The PDK used here is IHP SG13G2 with a modified .lib file: the timing, capacitance and power values were changed, while the .lef, .gds and wire RC files are unchanged. All results below are for the modified .lib, and differ from what the original PDK gives.

**src/rtl/int_controller.sv**
```systemverilog
// Four-source prioritised interrupt controller: edge latching, enable mask,
// lowest-index arbitration and a request/ack/return handshake with the core.
module int_controller #(
  parameter int AW = 10
) (
  input  logic          clk,
  input  logic          reset,
  input  logic [3:0]    irq,
  input  logic [AW-1:0] vec0,
  input  logic [AW-1:0] vec1,
  input  logic [AW-1:0] vec2,
  input  logic [AW-1:0] vec3,
  input  logic          mask_we,
  input  logic [3:0]    mask_wd,
  input  logic          int_ack,
  input  logic          reti,
  output logic          int_req,
  output logic [AW-1:0] int_vec,
  output logic [1:0]    int_id,
  output logic          in_service,
  output logic [3:0]    pending,
  output logic [3:0]    mask
);

  typedef enum logic [1:0] {
    IDLE    = 2'd0,
    REQ     = 2'd1,
    SERVICE = 2'd2
  } state_t;

  state_t        state, state_nx;
  logic [3:0]    irq_d;
  logic [3:0]    eligible;
  logic [3:0]    rise;
  logic [3:0]    ack_clr;
  logic [1:0]    sel;
  logic [AW-1:0] sel_vec;
  logic          load_sel;
  logic          ack_take;

  assign eligible = pending & mask;
  assign rise     = irq & ~irq_d;

  always_comb begin
    sel = 2'd3;
    if (eligible[0])      sel = 2'd0;
    else if (eligible[1]) sel = 2'd1;
    else if (eligible[2]) sel = 2'd2;
  end

  always_comb begin
    case (sel)
      2'd0:    sel_vec = vec0;
      2'd1:    sel_vec = vec1;
      2'd2:    sel_vec = vec2;
      default: sel_vec = vec3;
    endcase
  end

  // Ack wins over a same-cycle loss of eligibility: the core has already
  // pushed its PC and jumped, so the handshake must complete.
  always_comb begin
    state_nx = state;
    load_sel = 1'b0;
    ack_take = 1'b0;
    case (state)
      IDLE: begin
        if (eligible != 4'b0000) begin
          state_nx = REQ;
          load_sel = 1'b1;
        end
      end
      REQ: begin
        if (int_ack) begin
          state_nx = SERVICE;
          ack_take = 1'b1;
        end else if (eligible == 4'b0000) begin
          state_nx = IDLE;
        end else begin
          load_sel = 1'b1;
        end
      end
      SERVICE: begin
        if (reti) state_nx = IDLE;
      end
      default: state_nx = IDLE;
    endcase
  end

  assign ack_clr = ack_take ? (4'b0001 << int_id) : 4'b0000;

  // A new edge is ORed in after the ack clear so a same-cycle set survives.
  always_ff @(posedge clk or posedge reset) begin
    if (reset) begin
      state   <= IDLE;
      irq_d   <= 4'b0000;
      pending <= 4'b0000;
      mask    <= 4'b0000;
      int_id  <= 2'd0;
      int_vec <= '0;
    end else begin
      state   <= state_nx;
      irq_d   <= irq;
      pending <= (pending & ~ack_clr) | rise;
      if (mask_we) mask <= mask_wd;
      if (load_sel) begin
        int_id  <= sel;
        int_vec <= sel_vec;
      end
    end
  end

  assign int_req    = (state == REQ);
  assign in_service = (state == SERVICE);

endmodule

```
**config.mk**
```make
export PLATFORM = ihp-sg13g2
export DESIGN_NAME = int_controller
export DESIGN_NICKNAME = d
export VERILOG_FILES = /design/src/rtl/int_controller.sv
export SDC_FILE = /design/constraint.sdc
export NUM_CORES = 1
export LEC_CHECK = 0
export BUFFER_PORTS_ARGS = -buffer_cell sg13g2_buf_2
export CORE_MARGIN = 20
export CORE_UTILIZATION = 52
export CTS_BUF_LIST = sg13g2_buf_4 sg13g2_buf_8
export CTS_CLUSTER_DIAMETER = 200
export DETAILED_ROUTE_END_ITERATION = 12
export GPL_ROUTABILITY_DRIVEN = 0
export GPL_TIMING_DRIVEN = 0
export LIB_FILES = /design/modified/sg13g2_stdcell_typ_1p20V_25C.lib
export PLACE_DENSITY_LB_ADDON = 0.3
export SLEW_MARGIN = 20
export SYNTH_ARGS = -nofsm -noshare
export SYNTH_HDL_FRONTEND = slang
export SYNTH_SLANG_ARGS = --single-unit
```
**constraint.sdc**
```tcl
create_clock -name clk -period 1.9 [get_ports clk]
set_clock_uncertainty 0.2 [all_clocks]
set_input_delay 0.19 -clock clk [delete_from_list [all_inputs] [get_ports clk]]
set_output_delay 0.19 -clock clk [all_outputs]
set_load 0.05 [all_outputs]
```
**ihp-sg13g2_excerpts/config.mk**
```make
# Excerpt of ihp-sg13g2/config.mk
# A value set with ?= is a default, which the design's own settings replace.
export DONT_USE_CELLS += \
sg13g2_lgcp_1 \
sg13g2_sighold \
sg13g2_slgcp_1 \
sg13g2_dfrbp_2
export IO_PLACER_V ?= Metal2
export IO_PLACER_H ?= Metal3
export MIN_ROUTING_LAYER    ?= Metal2
export MAX_ROUTING_LAYER    ?= Metal5
```
**ihp-sg13g2_excerpts/tech.lef**
```lef
# Excerpt of ihp-sg13g2/lef/sg13g2_tech.lef
LAYER Metal2
  TYPE ROUTING ;
  DIRECTION VERTICAL ;
  PITCH 0.48 ;
  WIDTH 0.20 ;
END Metal2
LAYER Metal3
  TYPE ROUTING ;
  DIRECTION HORIZONTAL ;
  PITCH 0.42 ;
  WIDTH 0.20 ;
END Metal3
LAYER Metal4
  TYPE ROUTING ;
  DIRECTION VERTICAL ;
  PITCH 0.48 ;
  WIDTH 0.20 ;
END Metal4
LAYER Metal5
  TYPE ROUTING ;
  DIRECTION HORIZONTAL ;
  PITCH 0.42 ;
  WIDTH 0.20 ;
END Metal5
# Excerpt of ihp-sg13g2/lef/sg13g2_stdcell.lef
SITE CoreSite
  CLASS CORE ;
  SIZE 0.48 BY 3.78 ;
END CoreSite
```
**ihp-sg13g2_excerpts/setRC.tcl**
```tcl
# Excerpt of ihp-sg13g2/setRC.tcl
# Resistance in kohm and capacitance in pF, per um of wire. Final timing uses extracted values instead.
set_layer_rc -layer Metal2 -resistance 2.53519E-03 -capacitance 1.69121E-04
set_layer_rc -layer Metal3 -resistance 1.54329E-03 -capacitance 1.82832E-04
set_layer_rc -layer Metal4 -resistance 6.31424E-04 -capacitance 1.66454E-04
set_layer_rc -layer Metal5 -resistance 6.84051E-04 -capacitance 8.57431E-05
set_wire_rc -signal -resistance 2.07259E-03 -capacitance 1.73072E-04
set_wire_rc -clock -resistance 2.48603E-03 -capacitance 1.44812E-04
```
**ihp-sg13g2_excerpts/modified/cells.lib**
```liberty
/* modified .lib: these are not the original PDK's values */
/* Excerpt of the modified library that the flow read. It holds, for a selection of cell families,
   the type with the most total area after synthesis of the first run. It also covers part of the
   worst setup path after layout of the first run. Delay tables are given for some arcs of that
   path, cut to the rows and columns near its slews and loads. Where several tables fit an arc's
   edges, the slowest sets its delay; tables that set no delay on this path are left out. Further
   tables are examples, with their first few index points only. Everything else is left out. */
/* /design/modified/sg13g2_stdcell_typ_1p20V_25C.lib (modified) */
library (sg13g2_stdcell_typ_1p20V_25C) {
  delay_model : table_lookup;
  capacitive_load_unit (1,pf);
  leakage_power_unit : "1pW";
  time_unit : "1ns";
  voltage_unit : "1V";
  input_threshold_pct_fall : 50;
  input_threshold_pct_rise : 50;
  nom_voltage : 1.2;
  output_threshold_pct_fall : 50;
  output_threshold_pct_rise : 50;
  slew_lower_threshold_pct_fall : 20;
  slew_lower_threshold_pct_rise : 20;
  slew_upper_threshold_pct_fall : 80;
  slew_upper_threshold_pct_rise : 80;
  power_lut_template (POWER_7x7ds1) {
    variable_1 : input_transition_time;
    variable_2 : total_output_net_capacitance;
  }
  lu_table_template (TIMING_DELAY_7x7ds1) {
    variable_1 : input_net_transition;
    variable_2 : total_output_net_capacitance;
  }
  power_lut_template (passive_POWER_7x1ds1) {
    variable_1 : input_transition_time;
  }
  cell (sg13g2_a21o_1) {
    area : 12.7008;
    pin (X) {
      direction : "output";
      function : "((A1*A2)+B1)";
      max_capacitance : 0.3;
      timing () {
        related_pin : "A1";
        timing_sense : positive_unate;
        timing_type : combinational;
        when : "!B1";
        cell_rise (TIMING_DELAY_7x7ds1) {
          index_1 ("0.0186, 0.0966, 0.174");
          index_2 ("0.001, 0.0234");
          values ( \
            "0.0654226, 0.122683", \
            "0.0944808, 0.151842", \
            "0.115074, 0.173345" \
          );
        }
      }
    }
    pin (A1) {
      direction : "input";
      capacitance : 0.00255453;
      rise_capacitance : 0.00254738;
      fall_capacitance : 0.00256168;
    }
    pin (A2) {
      direction : "input";
      capacitance : 0.0026389;
      rise_capacitance : 0.00268031;
      fall_capacitance : 0.00259748;
    }
    pin (B1) {
      direction : "input";
      capacitance : 0.00247373;
      rise_capacitance : 0.0025342;
      fall_capacitance : 0.00241327;
    }
  }
  cell (sg13g2_a22oi_1) {
    area : 10.8486;
    cell_leakage_power : 152.752;
    pin (Y) {
      direction : "output";
      function : "!((A1*A2)+(B1*B2))";
      max_capacitance : 0.3;
      timing () {
        related_pin : "A2";
        timing_sense : negative_unate;
        timing_type : combinational;
        when : "(A1 * B1)";
        cell_rise (TIMING_DELAY_7x7ds1) {
          index_1 ("0.0186, 0.0966, 0.174");
          index_2 ("0.001, 0.0234");
          values ( \
            "0.049727, 0.155658", \
            "0.0740641, 0.18302", \
            "0.0892993, 0.205989" \
          );
        }
      }
      internal_power () {
        related_pin : "B2";
        rise_power (POWER_7x7ds1) {
          index_1 ("0.0186, 0.0966");
          index_2 ("0.001, 0.0234");
          values ( \
            "0.00177469, 0.00194227", \
            "0.00159308, 0.0017872" \
          );
        }
      }
    }
    pin (A1) {
      direction : "input";
      capacitance : 0.00291739;
      rise_capacitance : 0.00289574;
      fall_capacitance : 0.00293905;
    }
    pin (A2) {
      direction : "input";
      capacitance : 0.00290995;
      rise_capacitance : 0.00295824;
      fall_capacitance : 0.00286167;
    }
    pin (B1) {
      direction : "input";
      capacitance : 0.0028556;
      rise_capacitance : 0.00298455;
      fall_capacitance : 0.00272666;
    }
    pin (B2) {
      direction : "input";
      capacitance : 0.00283447;
      rise_capacitance : 0.00289406;
      fall_capacitance : 0.00277488;
    }
  }
  cell (sg13g2_and2_1) {
    area : 9.072;
    cell_leakage_power : 174.765;
    pin (X) {
      direction : "output";
      function : "(A*B)";
      max_capacitance : 0.3;
      timing () {
        related_pin : "A";
        timing_sense : positive_unate;
        timing_type : combinational;
        cell_rise (TIMING_DELAY_7x7ds1) {
          index_1 ("0.0186, 0.0966, 0.174");
          index_2 ("0.001, 0.0234");
          values ( \
            "0.053038, 0.108066", \
            "0.0787898, 0.134596", \
            "0.0956888, 0.152156" \
          );
        }
      }
    }
    pin (A) {
      direction : "input";
      capacitance : 0.00249171;
      rise_capacitance : 0.00249348;
      fall_capacitance : 0.00248993;
    }
    pin (B) {
      direction : "input";
      capacitance : 0.0024854;
      rise_capacitance : 0.00253771;
      fall_capacitance : 0.00243309;
    }
  }
  cell (sg13g2_buf_1) {
    area : 7.2576;
    pin (X) {
      direction : "output";
      function : "A";
      max_capacitance : 0.3;
      timing () {
        related_pin : "A";
        timing_sense : positive_unate;
        timing_type : combinational;
        cell_rise (TIMING_DELAY_7x7ds1) {
          index_1 ("0.0186, 0.0966, 0.174");
          index_2 ("0.039, 0.0648");
          values ( \
            "0.152535, 0.221586", \
            "0.18516, 0.254102", \
            "0.205769, 0.274828" \
          );
        }
      }
    }
    pin (A) {
      direction : "input";
      capacitance : 0.00199178;
      rise_capacitance : 0.0020176;
      fall_capacitance : 0.00196596;
    }
  }
  cell (sg13g2_buf_16) {
    area : 45.36;
    pin (X) {
      direction : "output";
      function : "A";
      max_capacitance : 4.8;
      timing () {
        related_pin : "A";
        timing_sense : positive_unate;
        timing_type : combinational;
        cell_rise (TIMING_DELAY_7x7ds1) {
          index_1 ("0.0186, 0.0966");
          index_2 ("0.001, 0.3744");
          values ( \
            "0.0537308, 0.124744", \
            "0.0898656, 0.162025" \
          );
        }
      }
    }
    pin (A) {
      direction : "input";
      capacitance : 0.0150039;
      rise_capacitance : 0.0152555;
      fall_capacitance : 0.0147523;
    }
  }
  cell (sg13g2_buf_8) {
    area : 23.5872;
    cell_leakage_power : 1122.16;
    pin (X) {
      direction : "output";
      function : "A";
      max_capacitance : 2.4;
      timing () {
        related_pin : "A";
        timing_sense : positive_unate;
        timing_type : combinational;
        cell_rise (TIMING_DELAY_7x7ds1) {
          index_1 ("0.0186, 0.0966");
          index_2 ("0.001, 0.1872, 0.312");
          values ( \
            "0.0536356, 0.123563, 0.165675", \
            "0.0899314, 0.160987, 0.202956" \
          );
        }
      }
    }
    pin (A) {
      direction : "input";
      capacitance : 0.00753789;
      rise_capacitance : 0.00766379;
      fall_capacitance : 0.00741199;
    }
  }
  cell (sg13g2_dfrbpq_1) {
    area : 48.9888;
    cell_leakage_power : 893.403;
    pin (Q) {
      direction : "output";
      function : "IQ";
      max_capacitance : 0.3;
      timing () {
        related_pin : "CLK";
        timing_sense : non_unate;
        timing_type : rising_edge;
        cell_fall (TIMING_DELAY_7x7ds1) {
          index_1 ("0.0186, 0.0966");
          index_2 ("0.001, 0.0234, 0.039");
          values ( \
            "0.117257, 0.15893, 0.185236", \
            "0.145839, 0.187608, 0.214018" \
          );
        }
      }
    }
    pin (CLK) {
      direction : "input";
      capacitance : 0.00218805;
      rise_capacitance : 0.00234579;
      fall_capacitance : 0.00200402;
      internal_power () {
        rise_power (passive_POWER_7x1ds1) {
          index_1 ("0.0186, 0.0966");
          values ( \
            "0.00905838, 0.00874161" \
          );
        }
      }
    }
    pin (D) {
      direction : "input";
      capacitance : 0.0011215;
      rise_capacitance : 0.00111353;
      fall_capacitance : 0.00112948;
    }
    pin (RESET_B) {
      direction : "input";
      capacitance : 0.00401846;
      rise_capacitance : 0.00402631;
      fall_capacitance : 0.00401192;
    }
    ff (IQ,IQN) {
      clear : "RESET_B'";
      clocked_on : "CLK";
      next_state : "D";
    }
  }
  cell (sg13g2_inv_1) {
    area : 5.4432;
    cell_leakage_power : 116.556;
    pin (Y) {
      direction : "output";
      function : "!(A)";
      max_capacitance : 0.3;
      timing () {
        related_pin : "A";
        timing_sense : negative_unate;
        timing_type : combinational;
        cell_rise (TIMING_DELAY_7x7ds1) {
          index_1 ("0.0186, 0.0966");
          index_2 ("0.001, 0.0234");
          values ( \
            "0.0197421, 0.081501", \
            "0.0382401, 0.122284" \
          );
        }
      }
    }
    pin (A) {
      direction : "input";
      capacitance : 0.00286745;
      rise_capacitance : 0.0029192;
      fall_capacitance : 0.00281571;
    }
  }
  cell (sg13g2_mux2_1) {
    area : 18.144;
    cell_leakage_power : 285.753;
    pin (X) {
      direction : "output";
      function : "(!S*A0)+(S*A1)";
      max_capacitance : 0.3;
      timing () {
        related_pin : "S";
        timing_sense : negative_unate;
        timing_type : combinational;
        when : "(A0 * !A1)";
        cell_fall (TIMING_DELAY_7x7ds1) {
          index_1 ("0.0186, 0.0966, 0.174, 0.3294");
          index_2 ("0.001, 0.0234");
          values ( \
            "0.110886, 0.163747", \
            "0.137594, 0.190398", \
            "0.154613, 0.207322", \
            "0.179026, 0.23181" \
          );
        }
      }
      internal_power () {
        related_pin : "S";
        rise_power (POWER_7x7ds1) {
          index_1 ("0.0186, 0.0966");
          index_2 ("0.001, 0.0234");
          values ( \
            "0.00671681, 0.00699845", \
            "0.00664922, 0.00691658" \
          );
        }
      }
    }
    pin (A0) {
      direction : "input";
      capacitance : 0.00222444;
      rise_capacitance : 0.00225841;
      fall_capacitance : 0.00219046;
    }
    pin (A1) {
      direction : "input";
      capacitance : 0.00230769;
      rise_capacitance : 0.00234152;
      fall_capacitance : 0.00227386;
    }
    pin (S) {
      direction : "input";
      capacitance : 0.00404025;
      rise_capacitance : 0.00407727;
      fall_capacitance : 0.00400322;
    }
  }
  cell (sg13g2_nand3_1) {
    area : 9.072;
    cell_leakage_power : 176.985;
    pin (Y) {
      direction : "output";
      function : "!(A*B*C)";
      max_capacitance : 0.3;
      timing () {
        related_pin : "A";
        timing_sense : negative_unate;
        timing_type : combinational;
        cell_rise (TIMING_DELAY_7x7ds1) {
          index_1 ("0.0186, 0.0966, 0.174");
          index_2 ("0.001, 0.0234");
          values ( \
            "0.0253624, 0.0884933", \
            "0.0488013, 0.131044", \
            "0.0604321, 0.164858" \
          );
        }
      }
    }
    pin (A) {
      direction : "input";
      capacitance : 0.0025342;
      rise_capacitance : 0.00256585;
      fall_capacitance : 0.00250254;
    }
    pin (B) {
      direction : "input";
      capacitance : 0.00264835;
      rise_capacitance : 0.00274112;
      fall_capacitance : 0.00255558;
    }
    pin (C) {
      direction : "input";
      capacitance : 0.00262167;
      rise_capacitance : 0.00272822;
      fall_capacitance : 0.00251512;
    }
  }
  cell (sg13g2_nor2_1) {
    area : 7.2576;
    cell_leakage_power : 82.9235;
    pin (Y) {
      direction : "output";
      function : "!(A+B)";
      max_capacitance : 0.3;
      timing () {
        related_pin : "A";
        timing_sense : negative_unate;
        timing_type : combinational;
        cell_rise (TIMING_DELAY_7x7ds1) {
          index_1 ("0.0186, 0.0966, 0.174");
          index_2 ("0.001, 0.0234, 0.039");
          values ( \
            "0.0461427, 0.190209, 0.288966", \
            "0.0721717, 0.224444, 0.323533", \
            "0.0863148, 0.254316, 0.354669" \
          );
        }
      }
    }
    pin (A) {
      direction : "input";
      capacitance : 0.00343597;
      rise_capacitance : 0.00340376;
      fall_capacitance : 0.00346817;
    }
    pin (B) {
      direction : "input";
      capacitance : 0.00329854;
      rise_capacitance : 0.00338183;
      fall_capacitance : 0.00321523;
    }
  }
  cell (sg13g2_o21ai_1) {
    area : 9.072;
    cell_leakage_power : 227.952;
    pin (Y) {
      direction : "output";
      function : "!((A1+A2)*B1)";
      max_capacitance : 0.3;
      timing () {
        related_pin : "A1";
        timing_sense : negative_unate;
        timing_type : combinational;
        cell_rise (TIMING_DELAY_7x7ds1) {
          index_1 ("0.0186, 0.0966, 0.174");
          index_2 ("0.001, 0.0234");
          values ( \
            "0.0748625, 0.250462", \
            "0.10679, 0.286756", \
            "0.12755, 0.317817" \
          );
        }
      }
    }
    pin (A1) {
      direction : "input";
      capacitance : 0.0030344;
      rise_capacitance : 0.00311776;
      fall_capacitance : 0.00295103;
    }
    pin (A2) {
      direction : "input";
      capacitance : 0.00300654;
      rise_capacitance : 0.00317479;
      fall_capacitance : 0.00283829;
    }
    pin (B1) {
      direction : "input";
      capacitance : 0.00288867;
      rise_capacitance : 0.00296966;
      fall_capacitance : 0.00280768;
    }
  }
}
```
# results with the modified .lib
* Use of the excerpt's cells after synthesis of the first run
** Instances and area
- dfrbpq_1 :: number 26, area 1273.7 µm²
- a22oi_1 :: number 18, area 195.3 µm²
- a21o_1 :: number 13, area 165.1 µm²
- mux2_1 :: number 6, area 108.9 µm²
- inv_1 :: number 16, area 87.1 µm²
- nor2_1 :: number 11, area 79.8 µm²
- nand3_1 :: number 7, area 63.5 µm²
- buf_8 :: number 2, area 47.2 µm²
- buf_16 :: number 1, area 45.4 µm²
- and2_1 :: number 4, area 36.3 µm²
- o21ai_1 :: number 3, area 27.2 µm²
- buf_1 :: number 1, area 7.3 µm²
- other types (9) :: number 33, area 301.2 µm²
- total :: number 141, area 2437.9 µm²

* Cell delays on the worst setup path of the routed design of the first run
Extracted parasitics: loads include the wires, and delays are computed at the effective capacitance, not at the whole load.
** Launch
- Kind :: register to register
- Launch clock arrival :: 0.1721 ns
** Arc by arc
- dfrbpq_1 :: pins CLK to Q, transitions rise to fall, input wire delay 0.0000 ns, input slew 0.0387 ns, output load 0.0234 pF, arc delay 0.1660 ns
- a22oi_1 :: pins A2 to Y, transitions fall to rise, input wire delay 0.0003 ns, input slew 0.0590 ns, output load 0.0175 pF, arc delay 0.1414 ns
- a21o_1 :: pins A1 to X, transitions rise to rise, input wire delay 0.0001 ns, input slew 0.1454 ns, output load 0.0102 pF, arc delay 0.1311 ns
- buf_8 :: pins A to X, transitions rise to rise, input wire delay 0.0001 ns, input slew 0.0456 ns, output load 0.0356 pF, arc delay 0.0792 ns
- buf_16 :: pins A to X, transitions rise to rise, input wire delay 0.0001 ns, input slew 0.0300 ns, output load 0.0176 pF, arc delay 0.0621 ns
- buf_1 :: pins A to X, transitions rise to rise, input wire delay 0.0002 ns, input slew 0.0182 ns, output load 0.0425 pF, arc delay 0.1610 ns
- mux2_1 :: pins S to X, transitions rise to fall, input wire delay 0.0005 ns, input slew 0.1709 ns, output load 0.0027 pF, arc delay 0.1579 ns
** End of the path
- Arrival time :: 1.0723 ns
- Data required time :: 1.7875 ns
- Slack :: 0.7152 ns

# results with the modified .lib
==> summary.md, run 1 <==
| Metric | Value |
|---|---|
| Mean post-synth cell area | 17.3 um2 |
| Vias per cell | 5.64 |
| Max-fanout violation count | 0 |
| Synth Warn # | 1 |
| GR Util Metal4 | 0% |
| Iter 0 DRT Violations | 84 |
| Worst path arrival time | 1.07 ns |
| Vias | 1404 |
| Pwr Total | 2.06 mW |
| Cell Int Power | 1.22 mW |
| Core box area | 0.00438 mm2 |
| Routed WL | 6830 um |
| Cell Rows | 17 |
| CP Capture Type | register |
| Fin. max-slew vios | 0 |
| Worst path slowest cell | dfrbpq_1 |
| LEAKAGE | 122 nW |
| P&R area growth vs syn | 45.7% |
| Max IR drop VDD | 6.15 mV |
| Fin worst setup slack | 0.715 ns |
| Total clock sinks | 26 |
| Pwr/cell area | 580 mW/mm2 |
| IO Pins | 75 |
| Fmax | 844 MHz |
| Die Height | 108 um |
| Most frequent cells in the layout | buf_2 (77), dfrbpq_1 (26), a22oi_1 (18), inv_1 (18), dlygate4sd3_1 (18) |
| R2r startpoint | pending[1]$_DFF_PP0_ |
| Slowest cell delay on critical path | 0.17 ns |
| Post-synthesis simple-gate area fraction | 12.3% |
| Compound-Gate Fraction of Synth Area | 22.2% |
| Gate power share | 47.5% |
| Post-DRT Antenna Nets | 0 |
| Dpl ws | 0.724 ns |
| Worst-skew pair later-pin latency | 0.18 ns |
| Setup CP Type | reg2reg |
| Critical Path RT | 1.79 ns |
| Post-synth cell types | 21 |
| Grt peak-use layer | Metal2 |
| Worst r2r dst | int_id[1]$_DFFE_PP0P_ |
| Rel. slew slack | 92.4% |
| # setup viols final | 0 |
| Mux cell area share after synthesis | 4.47% |
| Seq/Total Area, Yosys | 52.2% |
| CP Cell Sequence | a22oi_1 -> a21o_1 -> buf_8 -> buf_16 -> buf_1 -> mux2_1 |
| Num CTS Buffers | 5 |
| Global router's overall resource usage | 8.03% |
| Die X | 108 um |
| Die ar. | 0.0118 mm2 |
| Largest family of logic cells by synthesized area | compound AO/OA/AOI/OAI gates |
| Post-route DRC | 0 |
| Slew @ Worst Pin | 0.191 ns |
| Bufs on Longest Clock Path | 2 |
| Post-synthesis xor/xnor area fraction | 0% |
| Clk pwr share | 8.8% |
| Metal2 Use GR | 22.2% |
| Sw Share | 40.7% |
| Drt wl/cell | 27.4 um |
| Reg2reg path depth | 6 |
| Mapped Area | 0.00244 mm2 |
| Vias in the first global route | 1485 |
| Worst Hold Class | in2reg |
| Synth Net Count | 194 |
| Antenna violations before repair | 0 |
| Reg power frac | 43.8% |
| First-pass GRT wire length | 10400 um |
| GRT Residual Overflow | 0 |
| Largest net degree at the start of global routing | 9 |
| Share of post-route cells with drive strength above 1 | 34.5% |
| Area after DPL | 0.00318 mm2 |
| Post-route design area | 0.00355 mm2 |
| ANT cells | 0 |
| Crit path launch type | register |
| Status | complete, no violations |
| Syn Inst Count | 141 |
| Detailed Routing Iterations Pass 1 | 4 |
| Tapcell Cnt | 0 |
| Clk slew on worst S/H paths | 0.04 ns |
| Crit-path max FO | 8 |
| Nets@finish | 302 |
| Worst Hold End | int_vec[1]$_DFFE_PP0P_ |
| Hold Path Stages | 3 |
| Starting Density | 55.7% |
| RSZ-0062 raised after global routing | no |
| Commonest non-fill, non-tap cell in the layout | buf_2 |
| Final period util | 62.4% |
| FF-to-FF setup slack | 0.72 ns |
| NetSw | 0.838 mW |
| Post-detail-place hpwl | 5350 um |
| Final hold violation count | 0 |
| Worst hold slack | 0.00466 ns |
| H-tree levels | 2 |
| Root Driver | buf_4 |
| Setup Buffers After CTS | 0 |
| TritonCTS clock tree | built |
| Maxcap violations | 0 |
| I/O Buffers | 74 |
| Minimum clock period | 1.18 ns |
| Worst Hold Launch | vec2[1] |
| Global Route Metal3 Usage | 11.4% |
| Post-synthesis register bit count | 26 |
| Setup Total Neg Slack | 0 ns |
## flip-flops by register name, summed over array words and instances (netlist names)
signal,cells
int_vec,10
irq_d,4
mask,4
pending,4
int_id,2
state,2
## power groups by stage
| stage | registers (mW) | clock network [mW] | logic, mW |
|---|---|---|---|
| CTS | 0.900 | 0.183 | 0.980 |
| global placement | 0.897 | 0 | 0.914 |
| detailed placement | 0.907 | 0 | 0.954 |
| floorplan | 1.15 | 0 | 0.406 |
| global route | 0.917 | 0.205 | 1.05 |
| finish | 0.902 | 0.181 | 0.978 |
## Yosys cell counts
cell | n | share of area, %
buf_2 | 3 | 1.1
nand3b_1 | 1 | 0.52
a21o_1 | 13 | 6.8
a21oi_1 | 17 | 6.3
and2_1 | 4 | 1.5
nor2b_1 | 3 | 1.1
nand4_1 | 1 | 0.45
o21ai_1 | 3 | 1.1
mux2_1 | 6 | 4.5
nand2b_1 | 2 | 0.74
buf_16 | 1 | 1.9
nor2b_2 | 1 | 0.52
nor3_1 | 1 | 0.37
nand3_1 | 7 | 2.6
inv_1 | 16 | 3.6
dfrbpq_1 | 26 | 52
buf_1 | 1 | 0.30
nor2_1 | 11 | 3.3
nand2_1 | 4 | 1.2
buf_8 | 2 | 1.9
a22oi_1 | 18 | 8.0
## cell families (layout without fill, tap and decap cells)
| group | count (synthesis) | after routing |
|---|---|---|
| AOI/OAI and AO/OA | 51 | 51 |
| buffers and inverters | 23 | 131 |
| DFF | 26 | 26 |
| muxes | 6 | 6 |
| and+or+nand+nor | 35 | 35 |
## per-layer routing
layer	part of all wire, %	wire, um
Metal2	57	3900
Metal3	40	2730
Metal4	3.0	202
Metal5	0	0
## layout make-up
class	count	area, um2
repair buffers	101	1030
clock inverters	2	10.9
flip-flops and latches	26	1270
fillers	186	827
plain buffers	7	127
inverters	16	87.1
multi-input cells	92	951
clock buffers	5	72.6
## worst max path at each step
stage                     slack, ns                      to            startpoint
final                          0.72   int_id[1]$_DFFE_PP0P_  pending[1]$_DFF_PP0_
after global routing           0.66   int_id[1]$_DFFE_PP0P_  pending[1]$_DFF_PP0_
after CTS                      0.72   int_id[1]$_DFFE_PP0P_  pending[1]$_DFF_PP0_
after detailed placement       0.72  int_vec[9]$_DFFE_PP0P_               int_ack
after global placement         0.83     mask[2]$_DFFE_PP0P_                 reset
after floorplan                0.71    pending[2]$_DFF_PP0_  state[0]$_DFFE_PP0P_
## through the flow
step | util, % | cells
after detailed placement | 72.5 | 224
after global routing | 81.1 | 249
after CTS | 81.1 | 249
after floorplan | - | 141
after global placement | 71.0 | 215
final | 81.1 | 249
## timing repair
item	in CTS	in global routing
hold endpoints to repair	21	0
hold buffers	18	0
resized for setup	0	0
## worst max-delay path, delay by kind of cell, from the launching register on
kind | cells | cell delay, ns
buf+inv | 3 | 0.30
compound gates | 2 | 0.27
flops | 1 | 0.17
mux | 1 | 0.16
No activity file was read; power rests on OpenSTA's default activity.
==> run 2: changes to the inputs <==
--- a/config.mk
+++ b/config.mk
@@ -5,9 +5,10 @@
 export SDC_FILE = /design/constraint.sdc
 export NUM_CORES = 1
 export LEC_CHECK = 0
+export ABC_AREA = 1
 export BUFFER_PORTS_ARGS = -buffer_cell sg13g2_buf_2
 export CORE_MARGIN = 20
-export CORE_UTILIZATION = 52
+export CORE_UTILIZATION = 43
 export CTS_BUF_LIST = sg13g2_buf_4 sg13g2_buf_8
 export CTS_CLUSTER_DIAMETER = 200
 export DETAILED_ROUTE_END_ITERATION = 12
==> constraint.sdc (replaced) <==
create_clock -name clk -period 1.01 [get_ports clk]
set_clock_uncertainty 0.2 [all_clocks]
set_input_delay 0.101 -clock clk [delete_from_list [all_inputs] [get_ports clk]]
set_output_delay 0.101 -clock clk [all_outputs]
set_load 0.05 [all_outputs]
# results with the modified .lib
==> run 2 against run 1 <==
The flow now finishes with violations (negative setup slack); design area is 18% higher; hold slack better by 0.011 ns; via count is 21% higher; non-clock buffer count is 34 higher; combinational power is 110% higher; first-iteration DRC count is 35% higher; largest power group unchanged.
==> summary.md, run 2 <==
| Metric | Value |
|---|---|
| Crit path buffers/inverters | 2 |
| Worst path arrival time | 0.94 ns |
| Most frequent cells after synthesis | nand2_1 (42), dfrbpq_1 (26), nand3_1 (16), a21oi_1 (12), inv_1 (11) |
| Total clock sinks | 26 |
| Drt wl/cell | 26.7 um |
| Maxcap violations | 0 |
| Tapcell Cnt | 0 |
| Status | complete, but fails checks |
| Minimum clock period | 1.05 ns |
| Post-synthesis register bit count | 26 |
| Largest net degree at the start of global routing | 9 |
| Post-synthesis xor/xnor area fraction | 0% |
| Largest family of logic cells by synthesized area | simple AND/OR/NAND/NOR gates |
| Critical Path RT | 0.91 ns |
| Most used cell, CP | nand2_2 |
| Nets@finish | 354 |
| Register area | 0.00128 mm2 |
| Mux cell area share after synthesis | 3.01% |
| Clk slew on worst S/H paths | 0.04 ns |
| Post-DRT Antenna Nets | 0 |
| Crit path launch type | register |
| Most frequent cells in the layout | buf_2 (78), dlygate4sd3_1 (39), nand2_1 (33) |
| Die ar. | 0.0132 mm2 |
| Fin worst setup slack | -0.0379 ns |
| Worst path slowest cell | nand4_1 |
| Largest Register | int_vec |
| Detailed Routing Iterations Pass 1 | 4 |
| Fmax | 954 MHz |
| RSZ-0062 raised after global routing | yes |
| IO Pins | 75 |
| Bufs on Longest Clock Path | 2 |
| H-tree levels | 2 |
| Area leader, netlist | dfrbpq_1 |
| Setup CP Type | reg2reg |
| Largest register FFs | 10 |
| Multi-input logic area | 0.00106 mm2 |
| Max-fanout violation count | 0 |
| Setup Total Neg Slack | -0.189 ns |
| Synth Flop Type | dfrbpq_1 |
| Final Util | 78.4% |
| Compound-Gate Fraction of Synth Area | 8.73% |
| CP Capture Type | register |
| Root Driver | buf_4 |
| Worst Hold Class | reg2reg |
| Synth Net Count | 211 |
| ANT cells | 0 |
| Cell family with most CP delay | simple AND/OR/NAND/NOR gates |
| Failing checks | negative setup slack |
| Starting Density | 45.1% |
| Vias per cell | 5.61 |
| Final hold violation count | 0 |
| Most frequent cell after synthesis | nand2_1 |
| Vias | 1693 |
| Die X | 115 um |
| LEAKAGE | 183 nW |
| TritonCTS clock tree | built |
| Vias in the first global route | 1632 |
| Commonest non-fill, non-tap cell in the layout | buf_2 |
| Filler cells | 197 |
| GRT Residual Overflow | 0 |
| # setup viols final | 11 |
| I/O Buffers | 74 |
| Core box area | 0.00534 mm2 |
| Slew @ Worst Pin | 0.183 ns |
| Mapped Area | 0.00241 mm2 |
| Cell Rows | 19 |
| Rel. slew slack | 92.7% |
| Die Height | 115 um |
| P&R area growth vs syn | 73.7% |
| Mean post-synth cell area | 15.3 um2 |
| Worst-skew pair later-pin latency | 0.19 ns |
| Seq/Total Area, Yosys | 52.8% |
| Synth Warn # | 1 |
| Post-detail-place hpwl | 5290 um |
| Crit-path max FO | 8 |
| Yosys top cell area share | 52.8% |
| Max IR drop VDD | 7.57 mV |
| Syn Inst Count | 158 |
| Global router's overall resource usage | 8.21% |
| Synth area leaders | dfrbpq_1 (53%), nand2_1 (13%), nand3_1 (6.0%) |
| Routed WL | 8060 um |
| First-pass GRT wire length | 11300 um |
| CP Cell Sequence | nand2_2 -> buf_2 -> buf_4 -> nand4_1 -> nand3_1 -> nand2_2 -> nand2_2 |
| Iter 0 DRT Violations | 113 |
| Slowest cell delay on critical path | 0.17 ns |
| Post-synth cell types | 18 |
| Post-synthesis simple-gate area fraction | 30.5% |
| Fin. max-slew vios | 0 |
| Final period util | 104% |
| Share of post-route cells with drive strength above 1 | 37.4% |
| Pwr/cell area | 983 mW/mm2 |
| Num CTS Buffers | 5 |
| Antenna violations before repair | 0 |
| Post-route DRC | 0 |
[run 2: changes by cell type in the layout (fill, tap and decap cells not counted), moves of 10 or more]
cell	previous run	this run
dlygate4sd3_1	18	39
nand2_1	4	33
nor2_1	11	1
a22oi_1	18	1
a21o_1	13	0
nand2_2	0	13
[run 2: what timing repair did]
action	CTS	global route
gates cloned	0	0
setup buffers	8	4
gates resized for setup	12	27
endpoints found under the setup margin	9	13
hold endpoints to repair	23	0
hold buffers	40	0
pin swaps	0	4
[run 2: layout make-up]
cell class,count,area share (%)
inverters,12,1.73
plain buffers,6,1.95
clock inverters,3,0.390
flip-flops and latches,26,30.6
repair buffers,136,38.3
clock buffers,5,1.73
multi-input cells,114,25.3
[run 2: metrics by stage]
step | cell area (um2) | power (mW) | hold slack (ns) | std cells | setup WS [ns]
2_1_floorplan | 2420 | 2.70 | -0.0745 | 158 | 0.00556
4_1_cts | 4010 | 3.82 | -0.000551 | 298 | -0.00453
3_5_place_dp | 3170 | 3.26 | -0.0129 | 243 | -0.161
3_3_place_gp | 3090 | 3.17 | -0.0146 | 232 | -0.00806
5_1_grt | 4190 | 4.33 | 0.0176 | 302 | -0.0783
6_report | 4190 | 4.12 | 0.0158 | 302 | -0.0379
[run 2: cells by family after synthesis]
logic type / count (synthesis)
simple gates: 87
buf+inv: 18
flops: 26
mux: 4
compound gates: 23
[run 2: metal layers]
metal   track usage (%)  routed length (um)
Metal2             22.2                4440
Metal3             11.8                3220
Metal4            0.224                 394
Metal5                0                   0
[run 2: worst paths after layout]
path	from	end	slack (ns)	depth (start not counted)
max	mask[0]$_DFFE_PP0P_	int_vec[0]$_DFFE_PP0P_	-0.04	7
min in group asynchronous	reset	int_vec[4]$_DFFE_PP0P_	0.08	3
max reg2reg	mask[0]$_DFFE_PP0P_	int_vec[0]$_DFFE_PP0P_	-0.04	7
min reg2reg	irq_d[1]$_DFF_PP0_	pending[1]$_DFF_PP0_	0.02	1
max in group asynchronous	reset	int_vec[5]$_DFFE_PP0P_	0.28	4
min	irq_d[1]$_DFF_PP0_	pending[1]$_DFF_PP0_	0.02	1
[run 2: report_power, final]
group | switching, mW | internal [mW] | total [mW]
Sequential | 0.147 | 1.52 | 1.67
Clock | 0.206 | 0.153 | 0.360
Combinational | 1.33 | 0.762 | 2.09
Total | 1.68 | 2.44 | 4.12
[run 2: worst register-to-register path, delay by kind of cell (launching register included)]
family	cells	stage delay (ns)
AND/OR/NAND/NOR	5	0.40
flip-flops	1	0.16
buffers and inverters	2	0.20
==> run 3: changes to the inputs <==
--- a/config.mk
+++ b/config.mk
@@ -6,16 +6,17 @@
 export NUM_CORES = 1
 export LEC_CHECK = 0
 export ABC_AREA = 1
-export BUFFER_PORTS_ARGS = -buffer_cell sg13g2_buf_2
 export CORE_MARGIN = 20
-export CORE_UTILIZATION = 43
+export CORE_UTILIZATION = 57
 export CTS_BUF_LIST = sg13g2_buf_4 sg13g2_buf_8
 export CTS_CLUSTER_DIAMETER = 200
 export DETAILED_ROUTE_END_ITERATION = 12
+export DONT_BUFFER_PORTS = 1
 export GPL_ROUTABILITY_DRIVEN = 0
 export GPL_TIMING_DRIVEN = 0
 export LIB_FILES = /design/modified/sg13g2_stdcell_typ_1p20V_25C.lib
 export PLACE_DENSITY_LB_ADDON = 0.3
+export SKIP_CTS_REPAIR_TIMING = 1
 export SLEW_MARGIN = 20
 export SYNTH_ARGS = -nofsm -noshare
 export SYNTH_HDL_FRONTEND = slang
# results with the modified .lib
==> run 3 against run 2 <==
The run still ends with negative setup slack unresolved; first-iteration DRC count up 65%; combinational power down 32%; flip-flop and latch count unchanged; via count down 4.3%; clock power up 5.8%; total power down 1.9%; sequential share of layout area up 4.5 points; non-clock buffer count down 67; final cell count down 22%; utilization up 15 points; die area down 16%; clock-buffer cell count unchanged; critical endpoint is now int_id[0]$_DFFE_PP0P_.
==> summary.md, run 3 (synthesis results as in run 2) <==
| Metric | Value |
|---|---|
| Status | complete, but fails checks |
| Failing checks | negative setup slack |
| RSZ-0062 raised after global routing | yes |
| Dpl ws | -0.274 ns |
| Crit path launch type | register |
| Slew @ Worst Pin | 0.272 ns |
| Cell Rows | 16 |
| Cell family with most CP delay | simple AND/OR/NAND/NOR gates |
| Post-route DRC | 0 |
| Iter 0 DRT Violations | 186 |
| Pwr/cell area | 1100 mW/mm2 |
| Share of post-route cells with drive strength above 1 | 19.1% |
| H-tree levels | 2 |
| Worst Hold Class | in2async |
| I/O Buffers | 0 |
| Antenna violations before repair | 0 |
| Tapcell Cnt | 0 |
| Worst-skew pair later-pin latency | 0.19 ns |
| Max IR drop VDD | 9.08 mV |
| Starting Density | 61.5% |
| Most used cell, CP | nand2_2 |
| Fin. max-slew vios | 0 |
| Nets@finish | 287 |
| Final period util | 119% |
| Post-detail-place hpwl | 4890 um |
| NetSw | 1.78 mW |
| Post-DRT Antenna Nets | 0 |
| CP Cell Sequence | nand2_2 -> nand2_2 -> inv_4 -> nand3_1 -> nand2_2 -> buf_1 -> buf_1 -> nand2_1 -> o21ai_1 |
| Most frequent cells in the layout | dlygate4sd3_1 (49), nand2_1 (29), dfrbpq_1 (18) |
| Die ar. | 0.0110 mm2 |
| Max-fanout violation count | 0 |
| Routed WL | 8600 um |
| Vias per cell | 6.90 |
| Commonest non-fill, non-tap cell in the layout | dlygate4sd3_1 |
| Num CTS Buffers | 5 |
| Global router's overall resource usage | 7.69% |
| Worst path arrival time | 1.08 ns |
| Gate power share | 35.4% |
| Reg power frac | 55.2% |
| Slowest cell delay on critical path | 0.21 ns |
| TritonCTS clock tree | built |
| Largest net degree at the start of global routing | 9 |
| Vias | 1621 |
| Drt wl/cell | 36.6 um |
| Root Driver | buf_4 |
| Filler cells | 78 |
| First-pass GRT wire length | 8670 um |
| Crit path buffers/inverters | 3 |
| Largest register FFs | 10 |
| Maxcap violations | 0 |
| Largest Register | int_vec |
| Worst path slowest cell | dfrbpq_2 |
| Bufs on Longest Clock Path | 2 |
| Fmax | 834 MHz |
| Core box area | 0.00392 mm2 |
| CP Capture Type | register |
| P&R area growth vs syn | 52.1% |
| Fin worst setup slack | -0.189 ns |
| Die Height | 105 um |
| GRT Residual Overflow | 0 |
| Sw Share | 44.1% |
| Clk pwr share | 9.4% |
| # placed instances | 169 |
| ANT cells | 0 |
| Rel. slew slack | 89.2% |
| LEAKAGE | 104 nW |
| Clk slew on worst S/H paths | 0.05 ns |
| Crit-path max FO | 5 |
| # setup viols final | 18 |
| Final hold violation count | 0 |
| Cell Int Power | 2.26 mW |
| Total clock sinks | 26 |
| Minimum clock period | 1.20 ns |
| Final Non-Filler Cells | 235 |
| IO Pins | 75 |
| Critical Path RT | 0.89 ns |
| Detailed Routing Iterations Pass 1 | 4 |
| Die X | 105 um |
| Vias in the first global route | 1184 |
| Setup CP Type | reg2reg |
[run 3: worst paths after layout]
path / startpoint / end / slack [ns] / depth (start not counted)
worst max-delay path: mask[0]$_DFFE_PP0P_ / int_id[0]$_DFFE_PP0P_ / -0.19 / 9
worst min-delay path: reset / int_vec[3]$_DFFE_PP0P_ / 0.01 / 2
worst max register to register: mask[0]$_DFFE_PP0P_ / int_id[0]$_DFFE_PP0P_ / -0.19 / 9
worst min register to register: irq_d[2]$_DFF_PP0_ / pending[2]$_DFF_PP0_ / 0.02 / 1
max in group asynchronous: reset / mask[0]$_DFFE_PP0P_ / 0.31 / 3
min in group clk: vec0[7] / int_vec[7]$_DFFE_PP0P_ / 0.02 / 5
[run 3: worst reg2reg max path, stage delays in order (launching register included)]
cell      delay (ns)
dfrbpq_2        0.21
nand2_2         0.08
nand2_2         0.11
inv_4           0.04
nand3_1         0.08
nand2_2         0.07
buf_1           0.09
buf_1           0.08
nand2_1         0.07
o21ai_1         0.07
[run 3: metrics by stage]
step                      setup TNS (ns)  total power [mW]  area, um2  utilization (%)  hold WS [ns]
final                              -1.85              4.04       3670             93.6        0.0100
after global routing               -2.85              4.23       3670             93.6       0.00951
after CTS                          -3.26              3.38       2590             66.0        -0.265
after detailed placement           -2.90              3.02       2500             63.7       -0.0741
after global placement             -1.43              2.93       2420             61.7       -0.0741
after floorplan                        0              2.70       2420                -       -0.0745
[run 3: cell type report]
cell class / instances / area [um2] / area share, %
Buffer: 5 / 68.9 / 1.88
Clock buffer: 5 / 72.6 / 1.98
Clock inverter: 3 / 16.3 / 0.445
Inverter: 12 / 74.4 / 2.03
Multi-Input combinational cell: 114 / 1080 / 29.4
Sequential cell: 26 / 1290 / 35.1
Timing Repair Buffer: 70 / 1070 / 29.2
[run 3: per-layer routing]
metal | routed length (um) | up-vias | share of wire, % | GRT usage [%]
Metal3 | 3010 | 151 | 35 | 11.3
Metal4 | 1010 | 6 | 12 | 0.0900
Metal1 | - | 708 | - | -
Metal2 | 4530 | 756 | 53 | 20.7
Metal5 | 57 | - | 0.66 | 0
[run 3: power groups by stage]
stage / registers [mW] / logic, mW / clock network (mW)
finish: 2.23 / 1.43 / 0.381
global route: 2.27 / 1.54 / 0.418
CTS: 2.21 / 0.810 / 0.362
detailed placement: 2.21 / 0.807 / 0
global placement: 2.21 / 0.716 / 0
floorplan: 2.13 / 0.578 / 0
